**src/rtl/score_pkg.sv**
```systemverilog
// Shared types and widths for the score keeper block.
package score_pkg;

  localparam int SCORE_W = 3;
  localparam int MISS_W  = 2;

  // Event lane indices into the edge-detector array
  localparam int EV_START = 0;
  localparam int EV_HIT   = 1;
  localparam int EV_MISS  = 2;
  localparam int NUM_EV   = 3;

  typedef enum logic [1:0] {
    IDLE = 2'd0,
    PLAY = 2'd1,
    WIN  = 2'd2,
    LOSE = 2'd3
  } state_e;

endpackage

```
**src/rtl/score_keeper_edge_det.sv**
```systemverilog
// Registered rising-edge detector (module edge_det).
// A level already high when reset releases is swallowed: the first cycle
// out of reset only arms the detector and captures the level.
module edge_det (
  input  logic clk,
  input  logic rst_n,
  input  logic x,
  output logic ev
);

  logic x_q;
  logic armed;

  // One-cycle copy of the input plus the post-reset arm flag
  always_ff @(posedge clk) begin
    if (!rst_n) begin
      x_q   <= 1'b0;
      armed <= 1'b0;
    end else begin
      x_q   <= x;
      armed <= 1'b1;
    end
  end

  assign ev = x & ~x_q & armed;

endmodule

```
**src/rtl/score_keeper.sv**
```systemverilog
// Game score keeper: counts hits and misses during play, declares win/lose.
// Optional macro SCORE_KEEPER_BLINK_EN makes win blink with a half-period of
// BLINK_DIV cycles; without it win is steady and no blink counter exists.
module score_keeper
  import score_pkg::*;
#(
  parameter int WIN_SCORE  = 7,
  parameter int MAX_MISSES = 3,
  parameter int BLINK_DIV  = 25_000_000
) (
  input  logic               clk,
  input  logic               rst_n,
  input  logic               start,
  input  logic               hit,
  input  logic               miss,
  output logic [SCORE_W-1:0] score,
  output logic [MISS_W-1:0]  misses,
  output logic               playing,
  output logic               win,
  output logic               lose
);

  localparam logic [SCORE_W-1:0] SCORE_LAST = SCORE_W'(WIN_SCORE - 1);
  localparam logic [MISS_W-1:0]  MISS_LAST  = MISS_W'(MAX_MISSES - 1);

  if (WIN_SCORE < 1 || WIN_SCORE > 7 || MAX_MISSES < 1 || MAX_MISSES > 3 ||
      BLINK_DIV < 1) begin : g_bad_param
    $error("score_keeper: parameter out of range");
  end

  logic [NUM_EV-1:0] raw;
  logic [NUM_EV-1:0] ev;
  state_e            state;
  logic              win_entry;
  logic              win_hold;

  assign raw = {miss, hit, start};

  for (genvar g = 0; g < NUM_EV; g++) begin : g_ed
    edge_det u_ed (
      .clk   (clk),
      .rst_n (rst_n),
      .x     (raw[g]),
      .ev    (ev[g])
    );
  end

  // Final point lands this edge; stay in WIN until a start event
  assign win_entry = (state == PLAY) && ev[EV_HIT] && (score == SCORE_LAST);
  assign win_hold  = (state == WIN) && !ev[EV_START];

  // Game FSM with registered score/miss counters and status flags.
  // In PLAY the counters stay below their limits, so +1 never wraps.
  always_ff @(posedge clk) begin
    if (!rst_n) begin
      state   <= IDLE;
      score   <= '0;
      misses  <= '0;
      playing <= 1'b0;
      lose    <= 1'b0;
    end else begin
      case (state)
        PLAY: begin
          if (ev[EV_HIT]) begin
            score <= score + 1'b1;
            if (score == SCORE_LAST) begin
              state   <= WIN;
              playing <= 1'b0;
            end
          end else if (ev[EV_MISS]) begin
            misses <= misses + 1'b1;
            if (misses == MISS_LAST) begin
              state   <= LOSE;
              playing <= 1'b0;
              lose    <= 1'b1;
            end
          end
        end
        IDLE, WIN, LOSE: begin
          if (ev[EV_START]) begin
            state   <= PLAY;
            score   <= '0;
            misses  <= '0;
            playing <= 1'b1;
            lose    <= 1'b0;
          end
        end
        default: state <= IDLE;
      endcase
    end
  end

`ifdef SCORE_KEEPER_BLINK_EN
  localparam int CNT_W = $clog2(BLINK_DIV + 1);
  localparam logic [CNT_W-1:0] CNT_LAST = CNT_W'(BLINK_DIV - 1);

  logic [CNT_W-1:0] blink_cnt;

  // Win blinks: on at entry, toggles every BLINK_DIV cycles while in WIN
  always_ff @(posedge clk) begin
    if (!rst_n) begin
      blink_cnt <= '0;
      win       <= 1'b0;
    end else if (win_entry) begin
      blink_cnt <= '0;
      win       <= 1'b1;
    end else if (win_hold) begin
      if (blink_cnt == CNT_LAST) begin
        blink_cnt <= '0;
        win       <= ~win;
      end else begin
        blink_cnt <= blink_cnt + 1'b1;
      end
    end else begin
      blink_cnt <= '0;
      win       <= 1'b0;
    end
  end
`else
  // Win is a steady flag for the whole WIN state
  always_ff @(posedge clk) begin
    if (!rst_n) win <= 1'b0;
    else        win <= win_entry | win_hold;
  end
`endif

endmodule

```
**config.mk**
```make
export PLATFORM = ihp-sg13g2
export DESIGN_NAME = score_keeper
export DESIGN_NICKNAME = d
export VERILOG_FILES = /design/src/rtl/score_pkg.sv /design/src/rtl/score_keeper_edge_det.sv /design/src/rtl/score_keeper.sv
export SDC_FILE = /design/constraint.sdc
export NUM_CORES = 1
export LEC_CHECK = 0
export ABC_AREA = 1
export BUFFER_PORTS_ARGS = -buffer_cell sg13g2_buf_2
export CELL_PAD_IN_SITES_DETAIL_PLACEMENT = 0
export CELL_PAD_IN_SITES_GLOBAL_PLACEMENT = 1
export CORE_AREA = 20 20 83 86
export CTS_CLUSTER_SIZE = 5
export DETAILED_ROUTE_END_ITERATION = 8
export DIE_AREA = 0 0 103 106
export PLACE_DENSITY = 0.65
export SETUP_SLACK_MARGIN = 0.1
export SLEW_MARGIN = 5
export SYNTH_ARGS = -nofsm -noshare
export SYNTH_HDL_FRONTEND = slang
export SYNTH_SLANG_ARGS = --single-unit
```
**constraint.sdc**
```tcl
create_clock -name clk -period 1.7 [get_ports clk]
set_input_delay 0.51 -clock clk [delete_from_list [all_inputs] [get_ports clk]]
set_output_delay 0.51 -clock clk [all_outputs]
set_load 0.1 [all_outputs]
```
# Word-level counts from Yosys, hierarchy flattened
# Cells that the tools add are included.
[classes]
mux = 25
bitwise_logic = 10
reduce_logical = 10
n_addsub = 2
eq_ne = 13
[ops]
columns = ["operator", "n"]
rows = [
  ["2-bit 2-to-1 mux", 8],
  ["1-bit 2-to-1 mux", 10],
  ["2-bit by 1-bit inequality test with 1-bit output, second input constant", 4],
  ["2-bit one-hot mux with 2 select lines", 2],
  ["4-bit AND reduction", 2],
  ["1-bit AND", 6],
  ["2-bit equality test, second input constant", 3],
  ["3-bit 2-to-1 mux", 2],
  ["3-bit by 1-bit inequality test with 1-bit output, second input constant", 2],
  ["3-bit one-hot mux with 2 select lines", 1],
  ["1-bit one-hot mux with 2 select lines", 2],
  ["3-bit by 1-bit adder with 3-bit output, second input constant", 1],
  ["3-bit equality test, second input constant", 1],
  ["1-bit logical AND", 3],
  ["3-bit inequality test, second input constant", 1],
  ["1-bit inverter", 3],
  ["3-bit AND reduction", 1],
  ["3-bit OR reduction", 1],
  ["2-bit by 1-bit adder with 2-bit output, second input constant", 1],
  ["2-bit by 1-bit equality test with 1-bit output, second input constant", 1],
  ["2-bit logical NOT", 1],
  ["2-bit inequality test, second input constant", 1],
  ["2-bit AND reduction", 1],
  ["1-bit logical NOT", 1],
  ["1-bit bitwise OR", 1],
]
[word_totals]
in_bits = 5
word_cells = 70
out_inout_bits = 8
reg_bits = 14

# Logic depth before layout (Yosys ltp)
# Gate-level depths: netlist of run 1.
[depth]
word_depth = 6
ltp_mapped = 9
depth_no_buf = 9

# By module
# From an unflattened synthesis of run 1, not the netlist that was laid out.
[hier_totals]
hier_cells = 84
hier_area_um2 = 1353.5
[by_module_without_submodules]
columns = ["module", "seq_area_each_um2", "instances", "area_each_um2", "cells_each"]
rows = [
  ["score_keeper", 489.9, 1, 918.1, 60],
  ["edge_det", 98.0, 3, 145.2, 8],
]

# Worst setup path after synthesis of run 1
# Ideal clock, no wire load.
[synth_timing]
path_type = "reg-to-reg"
startpoint = "register misses[1]"
endpoint = "register playing"
synth_period_minus_slack_ns = 1.109
t_arrival_ns = 0.984
stages_incl_launch_ff = 8
path_buffers = 0
path_slack_ns = 0.591
setup_ns = 0.125
required_ns = 1.575
cell_sequence = "dfrbpq_1 > inv_1 > nor2_1 > nand2_1 > nand2_1 > nand3_1 > nand2_1 > a21oi_1"
[synth_between]
elab_chain_cells = 3
[synth_rtl]
columns = ["element", "line", "rtl"]
rows = [
  ["start: declaration", "score_keeper.sv:17", "output logic [MISS_W-1:0] misses,"],
  ["start signal: assignment", "score_keeper.sv:71", "misses <= misses + 1'b1;"],
  ["2-bit equality test", "score_keeper.sv:72", "if (misses == MISS_LAST) begin"],
  ["3-bit by 1-bit inequality test with 1-bit output (no source line)", "-", ""],
  ["4-bit AND reduction (no source line)", "-", ""],
  ["end signal: assignment", "score_keeper.sv:68", "playing <= 1'b0;"],
  ["end signal: assignment", "score_keeper.sv:74", "playing <= 1'b0;"],
  ["end signal: assignment", "score_keeper.sv:84", "playing <= 1'b1;"],
  ["end: declaration", "score_keeper.sv:18", "output logic playing,"],
]
# No other way between the ends.
# A chain may end at the register's enable or synchronous reset.

# Worst setup path in the final report of run 1
[layout_timing]
startpoint = "register score[1]"
endpoint = "output score[1]"
[layout_lines]
columns = ["element", "line", "rtl"]
rows = [
  ["start: declaration", "score_keeper.sv:16", "output logic [SCORE_W-1:0] score,"],
  ["start signal: assignment", "score_keeper.sv:65", "score <= score + 1'b1;"],
]
# No word-level cell between the ends.

==> results of run 1 <==
-- state kept, by name, indices dropped and copies added, names as in the netlist --
name	cells
g_ed.u_ed.x_q	3
playing	1
misses	2
score	3
g_ed.u_ed.armed	1
state	2
lose	1
win	1
-- worst max-delay path by stage --
| stage | startpoint | to | cells past startpoint |
|---|---|---|---|
| after floorplan | misses[1] | playing | 7 |
| after global placement | hit | playing | 7 |
| after detailed placement | hit | playing | 7 |
| after CTS | score[1] | score[1] | 1 |
| after global routing | misses[0] | misses[0] | 1 |
| final | score[1] | score[1] | 1 |
-- synthesized netlist by cell type --
library cell	count	share of area [%]
tiehi	1	0.57
inv_1	10	4.3
inv_4	2	1.7
dfrbpq_1	14	54
and2_1	1	0.71
nor3_1	1	0.71
a21oi_1	8	5.7
nand3_1	7	5.0
nor2_2	3	2.6
nand2_2	3	2.6
o21ai_1	3	2.1
nor2_1	5	2.9
nand3b_1	1	1.0
inv_2	1	0.57
nand2_1	19	11
nand2b_1	1	0.71
nor2b_1	3	2.1
xnor2_1	1	1.1
nand4_1	1	0.86
-- logic make-up (layout without fill, tap and decap cells) --
family	after synthesis	after routing
other	1	14
XOR/XNOR	1	1
AND/OR/NAND/NOR	45	45
buffers and inverters	13	29
AO/OA/AOI/OAI	11	11
flip-flops	14	14
-- metal layers --
layer	wire length (um)	part of all wire, %	global-route usage, %
Metal3	820	42	4.15
Metal5	0	0	0
Metal4	15	0.77	0
Metal2	1110	57	8.09
-- stage by stage --
step                      setup slack, ns  total power [mW]
after floorplan                     0.591             0.556
after global placement              0.407             0.580
after detailed placement            0.409             0.579
after CTS                           0.513             0.675
after global routing                0.475             0.695
final                               0.541             0.667
-- final cells by class --
cell class,count,area (um^2)
fill,259,2260
sequential,14,686
multi-input combinational,57,495
timing repair buffer,13,116
tie,14,102
inverter,13,83.5
clock buffer,3,27.2
-- power by group --
group	internal, mW	total, mW	switching [mW]
Clock	0.0356	0.0986	0.0629
Combinational	0.0272	0.0962	0.0690
Sequential	0.464	0.472	0.00821
-- layout by cell type, fill, tap and decap left out, drive strengths merged --
master	n
inv	13
nand3b	1
nand2	22
nor2b	3
dfrbpq	14
nand2b	1
a21oi	8
xnor2	1
tiehi	14
nor3	1
nor2	8
and2	1
nand3	7
o21ai	3
buf	16
nand4	1
==> metrics.csv, run 1 <==
metric;value;unit
Die Height;106;um
total number of vias;553;
Slowest-stage cell, CP;dfrbpq_1;
CP delay by family, top;flip-flops;
dpl hpwl;1620;um
Slew HR;91.4;%
CTS tree;done;
clock buffer count from CTS;3;
syn_area_per_cell;15.0;um^2
die footprint;0.0109;mm^2
max-slew violation count;0;
ANT cells;0;
post_cts resized;0;
H-tree Lvls;1;
Worst-Skew Late Latency;0.17;ns
Distinct cells, synth;19;
# DRC;0;
worst path required time;1.19;ns
Clock Skew;0.00353;ns
max-fanout violation count;0;
Compound-Gate Fraction of Synth Area;7.85;%
DRT antenna net count;0;
Seq cells post-synth;14;
flop-to-flop setup slack;0.74;ns
Syn Std Cell Area;0.00127;mm^2
cell area after placement;0.00148;mm^2
RSZ-0062 raised after global routing;false;
IO Port Bufs;12;
Avg WL per Cell;17.1;um
Hold Fails Final Rpt;0;
CTS sink cnt;14;
io pins;13;
critical path's largest stage delay;0.24;ns
drt via density;4.85;
DIE WIDTH;103;um
Final nets;121;
max-cap violation count;0;
Finished Cell Area;0.00151;mm^2
outcome;completed;
Pwr Density;442;mW/mm^2
Slew @ Worst Pin;0.215;ns
Hold EP;lose;
startpoint types;flip-flop;
CP max FO;5;
final wirelength;1950;um
worst hold margin;0.316;ns
Yosys warnings;1;
Reg2Reg Depth;8;
TNS Setup;0;ns
first-pass GRT wire length;3410;um
drt pass-1 iters;3;
leakage power;142;nW
clock buffer depth;2;
Buf+Inv Stages, Crit Path;1;
reg2reg start;state[0];
core area;0.00377;mm^2
area delta synth->final;18.7;%
Starting Density;33.7;%
Seq/Total Area, Yosys;53.9;%
Worst EP arrival;0.65;ns
cts hold-fix bufs;0;
row count;16;
simple-gate portion of the synthesized area;30.0;%
Post-Synthesis Cells;85;
postcts setup bufs;0;
Non-Filler Instances;114;
Starting DRT DRC Count;48;
GRT overflow;0;
min cycle time layout;1.16;ns
Setup crit end kind;output port;
initial antenna violation count;0;
largest net degree at the start of global routing;8;
n_taps;0;
hold path depth;2;
Fmax;863;MHz
post-synthesis mux area share;0;%
WS Path Type;reg2out;
final core utilization;40.0;%
Clock Tree Root;buf_2;
worst-path cell chain;buf_2;
hold path startpoint;lose;
proportion of layout cells with a drive suffix above 1;21.1;%
GPL Wtd Cong;0.470;
largest family of logic cells by synthesized area;simple AND/OR/NAND/NOR gates;
period utilisation layout;68.2;%
Peak supply drop;2.41;mV
Reg clk slew, reported paths;0.08;ns
number of global-route vias before repair;573;
Inst Count DP;111;
XOR/XNOR Fraction of Synth Area;1.14;%
reg-to-reg endpoint;playing;
# setup viols final;0;
GRT Total Usage;2.91;%
Min-Delay Path Class;reg2reg;
(Power assumes the default switching activity.)
==> run 2, diff against run 1 <==
==> constraint.sdc (replaced) <==
create_clock -name clk -period 1.2 [get_ports clk]
set_input_delay 0.36 -clock clk [delete_from_list [all_inputs] [get_ports clk]]
set_output_delay 0.36 -clock clk [all_outputs]
set_load 0.1 [all_outputs]
==> run 2 against run 1 <==
Effect of this change: critical endpoint is now misses[0]; register-to-register slack lost 0.50 ns; largest cell class unchanged; sequential share of layout area decreased by 0.15 points; via count down 1.3%.
==> metrics.csv, run 2 (synthesized netlist as in run 1, its figures left out) <==
metric;value;unit;change
leading cell type in the layout, fill and taps excluded;nand2_1;;
Peak supply drop;2.57;mV;+6.4%
Clock Tree Root;buf_2;;
Avg WL per Cell;17.4;um;+1.7%
drt via density;4.75;;-2.1%
DR WL Metal4;5;um;-67%
initial antenna violation count;0;;unchanged
power share of the combinational group;14.4;%;about the same
IO Port Bufs;12;;unchanged
drt pass-1 iters;3;;unchanged
GRT Total Usage;2.96;%;+0.048 points
Starting Density;33.7;%;unchanged
period utilisation layout;85.1;%;
max-fanout violation count;0;;unchanged
postcts setup bufs;0;;unchanged
# setup viols final;0;;unchanged
final core utilization;40.2;%;+0.24 points
number of global-route vias before repair;591;;+3.1%
max-cap violation count;0;;unchanged
Clock Skew;0.00680;ns;+0.00326 ns
n_taps;0;;unchanged
worst path required time;0.84;ns;-0.35 ns
GRT overflow;0;;unchanged
dpl hpwl;1620;um;+0.21%
Sw Share;21.5;%;+0.50 points
proportion of layout cells with a drive suffix above 1;21.7;%;+0.69 points
Slowest-stage cell, CP;dfrbpq_1;;
cts hold-fix bufs;0;;unchanged
Buf+Inv Stages, Crit Path;1;;unchanged
total number of vias;546;;-1.3%
# DRC;0;;unchanged
overall power;0.961;mW;+44%
Worst-Skew Late Latency;0.18;ns;about the same
Metal2 WL;1140;um;+1.9%
first-pass GRT wire length;3480;um;+2.1%
Fmax;979;MHz;
DIE WIDTH;103;um;unchanged
CTS tree;done;;
outcome;completed;;
DRT antenna net count;0;;unchanged
# fillers;256;;-1.2%
Slew @ Worst Pin;0.218;ns;+0.00236 ns
Hold Fails Final Rpt;0;;unchanged
WL Metal3;859;um;+4.8%
min cycle time layout;1.02;ns;
Finished Cell Area;0.00152;mm^2;+0.60%
clock buffer count from CTS;3;;unchanged
Inst Count DP;111;;unchanged
Non-Filler Instances;115;;+0.88%
sequential power share;69.4;%;-1.4 points
WS Path Type;reg2out;;
RSZ-0062 raised after global routing;false;;
power share of the clock group;16.2;%;+1.4 points
most frequent cells in the layout;nand2_1 (19), buf_2 (15), tiehi (14);;
GPL Wtd Cong;0.474;;+0.77%
net load switching power;0.207;mW;+48%
Die Height;106;um;unchanged
max-slew violation count;0;;unchanged
Min-Delay Path Class;reg2reg;;
FF+latch area;688;um^2;+0.26%
area delta synth->final;19.4;%;
die footprint;0.0109;mm^2;unchanged
post_cts resized;0;;unchanged
largest net degree at the start of global routing;9;;+1
row count;16;;unchanged
H-tree Lvls;1;;unchanged
internal power;0.754;mW;+43%
Starting DRT DRC Count;39;;-19%
worst-path cell chain;buf_2;;
Reg clk slew, reported paths;0.08;ns;about the same
core area;0.00377;mm^2;unchanged
CP max FO;5;;unchanged
Setup crit end kind;output port;;
leakage power;142;nW;-0.15%
critical path's largest stage delay;0.24;ns;about the same
CTS sink cnt;14;;unchanged
Worst EP arrival;0.66;ns;about the same
Final nets;121;;unchanged
io pins;13;;unchanged
startpoint types;flip-flop;;
top flop regs;g_ed.u_ed.x_q: 3 flops, score: 3 flops;;
final wirelength;2000;um;+2.6%
clock buffer depth;2;;unchanged
ANT cells;0;;unchanged
area of the multi-input gates;495;um^2;unchanged
CP delay by family, top;flip-flops;;
Pwr Density;633;mW/mm^2;+43%
cell area after placement;0.00148;mm^2;+0.12%
TNS Setup;0;ns;unchanged
Slew HR;91.3;%;-0.094 points
run 2: cell types whose count changed in the layout (fill, tap and decap cells not counted), sizes merged:
cell / previous run / this run
buf: 16 / 17
run 2: worst paths after layout:
check | start | endpoint | slack [ns] | cells after the start
max reg2reg | state[0] | playing | 0.24 | 8
min | state[0] | state[0] | 0.31 | 2
min reg2reg | state[0] | state[0] | 0.31 | 2
max | misses[0] | misses[0] | 0.18 | 1
run 2: power groups by stage:
| stage | clock network (mW) | registers, mW | logic (mW) |
|---|---|---|---|
| global placement | 0 | 0.682 | 0.139 |
| CTS | 0.166 | 0.666 | 0.139 |
| global route | 0.184 | 0.667 | 0.154 |
| detailed placement | 0 | 0.682 | 0.138 |
| finish | 0.156 | 0.667 | 0.138 |
| floorplan | 0 | 0.715 | 0.0724 |
run 2: metrics by stage:
step | hold WS [ns] | worst slack (ns)
2_1_floorplan | 0.284 | 0.130
3_3_place_gp | 0.299 | 0.0340
3_5_place_dp | 0.293 | 0.0555
4_1_cts | 0.303 | 0.160
5_1_grt | 0.303 | 0.125
6_report | 0.313 | 0.178
run 2: final cells by class:
type | count | area share [%]
clock buffer | 4 | 2.27
inverter | 13 | 5.50
multi-input combinational | 57 | 32.6
sequential | 14 | 45.3
tie | 14 | 6.69
timing repair buffer | 13 | 7.65
run 2: metal layers:
metal   global-route usage (%)  share of wire [%]
Metal2                    7.72                 57
Metal3                    4.58                 43
Metal4                       0               0.25
Metal5                       0                  0
==> run 3, diff against run 2 <==
==> constraint.sdc (replaced) <==
create_clock -name clk -period 1.2 [get_ports clk]
set_input_delay 0.36 -clock clk [delete_from_list [all_inputs] [get_ports clk]]
set_output_delay 0.36 -clock clk [all_outputs]
set_load 0.02 [all_outputs]
==> run 3 against run 2 <==
Effect of this change: wire length shrank 2.8%; first-iteration DRC count is the same; die area is the same; critical path depth grew 7; highest routed layer unchanged; clock skew shrank 0.0045 ns; critical path type is now reg2reg; largest cell class unchanged; sequential power is essentially flat; sequential share of layout area shrank 0.17 points.
==> metrics.csv, run 3 (synthesized netlist as in run 1, its figures left out) <==
metric;value;unit;change
outcome;completed;;
max-cap violation count;0;;unchanged
DRT antenna net count;0;;unchanged
Min-Delay Path Class;reg2reg;;
startpoint types;flip-flop;;
Starting DRT DRC Count;39;;unchanged
cts hold-fix bufs;0;;unchanged
hold path depth;2;;unchanged
leading cell type in the layout, fill and taps excluded;nand2_1;;
GPL Wtd Cong;0.470;;-0.89%
io pins;13;;unchanged
# fillers;251;;-2.0%
Pwr Density;603;mW/mm^2;-4.7%
row count;16;;unchanged
WS Path Type;reg2reg;;
largest net degree at the start of global routing;9;;unchanged
die footprint;0.0109;mm^2;unchanged
GRT overflow;0;;unchanged
IO Port Bufs;12;;unchanged
sequential power share;72.8;%;+3.4 points
Hold EP;lose;;
flop-to-flop setup slack;0.25;ns;about the same
area delta synth->final;19.5;%;
period utilisation layout;79.0;%;-6.2 points
max-fanout violation count;0;;unchanged
Worst-Skew Late Latency;0.17;ns;about the same
net load switching power;0.171;mW;-17%
top flop regs;g_ed.u_ed.x_q: 3 flops, score: 3 flops;;
Slew HR;93.3;%;+2.0 points
CTS tree;done;;
leakage power;144;nW;+1.4%
max-slew violation count;0;;unchanged
number of global-route vias before repair;611;;+3.4%
Final WS setup;0.252;ns;+0.0738 ns
Peak supply drop;4.85;mV;+89%
# setup viols final;0;;unchanged
min cycle time layout;0.948;ns;-0.0738 ns
power share of the clock group;15.4;%;-0.8 points
hold path startpoint;lose;;
clock buffer depth;2;;unchanged
Starting Density;33.7;%;unchanged
CP max FO;7;;+2
Clock Tree Root;buf_2;;
Hold Fails Final Rpt;0;;unchanged
RSZ-0062 raised after global routing;false;;
post_cts resized;0;;unchanged
initial antenna violation count;0;;unchanged
drt pass-1 iters;3;;unchanged
total number of vias;555;;+1.6%
pre-CTS WS;0.0664;ns;+0.0109 ns
Reg clk slew, reported paths;0.07;ns;about the same
TNS Setup;0;ns;unchanged
worst path required time;1.25;ns;+0.41 ns
power share of the combinational group;11.8;%;-2.6 points
Die Height;106;um;unchanged
Setup crit end kind;flip-flop;;
DIE WIDTH;103;um;unchanged
dpl hpwl;1560;um;-3.9%
postcts setup bufs;0;;unchanged
# DRC;0;;unchanged
ANT cells;0;;unchanged
GRT Total Usage;2.85;%;-0.11 points
Slew @ Worst Pin;0.167;ns;-0.0507 ns
most frequent cells in the layout;nand2_1 (19), buf_2 (15), dfrbpq_1 (14), tiehi (14), inv_1 (10);;
reg-to-reg endpoint;playing;;
proportion of layout cells with a drive suffix above 1;21.7;%;unchanged
CTS sink cnt;14;;unchanged
overall power;0.917;mW;-4.6%
first-pass GRT wire length;3360;um;-3.7%
Clock Skew;0.00233;ns;-0.00447 ns
n_taps;0;;unchanged
Avg WL per Cell;16.9;um;-2.7%
Sw Share;18.6;%;-2.9 points
reg2reg start;state[0];;
worst hold margin;0.316;ns;+0.00363 ns
clock buffer count from CTS;3;;unchanged
drt via density;4.83;;+1.6%
final wirelength;1950;um;-2.8%
core area;0.00377;mm^2;unchanged
Final nets;122;;+0.83%
H-tree Lvls;1;;unchanged
internal power;0.746;mW;-1.1%
Fmax;1060;MHz;+7.8%
Reg2Reg Depth;8;;unchanged
Worst EP arrival;0.99;ns;+0.33 ns
## run 3: cell count changes in the layout (fill, tap and decap cells not counted)
cell,change
nor2b_1,-1
nor2b_2,+1
dfrbpq_1,+1
dfrbpq_2,-1
## run 3: per-stage QoR
stage	cell area (um^2)	std cells	utilization (%)
2_1_floorplan	1370	98	-
3_3_place_gp	1490	112	39.5
3_5_place_dp	1490	112	39.5
4_1_cts	1520	115	40.2
5_1_grt	1520	115	40.3
6_report	1520	115	40.3
## run 3: area by class of cell
| cell class | count | area [um^2] | area share [%] |
|---|---|---|---|
| tie | 14 | 102 | 6.68 |
| inverter | 13 | 83.5 | 5.49 |
| clock buffer | 3 | 27.2 | 1.79 |
| multi-input combinational | 57 | 499 | 32.8 |
| sequential | 14 | 686 | 45.1 |
| timing repair buffer | 14 | 123 | 8.11 |
## run 3: worst max path at each step
stage               slack (ns)  endpoint  startpoint
floorplan                 0.27   playing         hit
global placement          0.06   playing         hit
detailed placement        0.07   playing         hit
CTS                       0.22   playing    state[0]
global route              0.12   playing    state[0]
finish                    0.25   playing    state[0]
## run 3: critical path: stages (launching register included)
cell	delay [ns]
dfrbpq_1	0.22
inv_4	0.03
nor2_2	0.14
inv_4	0.07
nor2_2	0.07
nand2_1	0.08
nand3_1	0.07
nand2_1	0.06
a21oi_1	0.08
## run 3: power groups by stage
stage	sequential (mW)	clock (mW)	combinational (mW)
final	0.668	0.141	0.108
after detailed placement	0.682	0	0.109
after CTS	0.667	0.154	0.109
after global routing	0.667	0.167	0.125
after floorplan	0.686	0	0.0722
after global placement	0.682	0	0.110
## run 3: layer usage
layer,GRT usage (%),vias up,wire length (um)
Metal4,0,0,44
Metal1,-,323,-
Metal2,7.68,227,1090
Metal5,0,-,0
Metal3,4.25,5,812
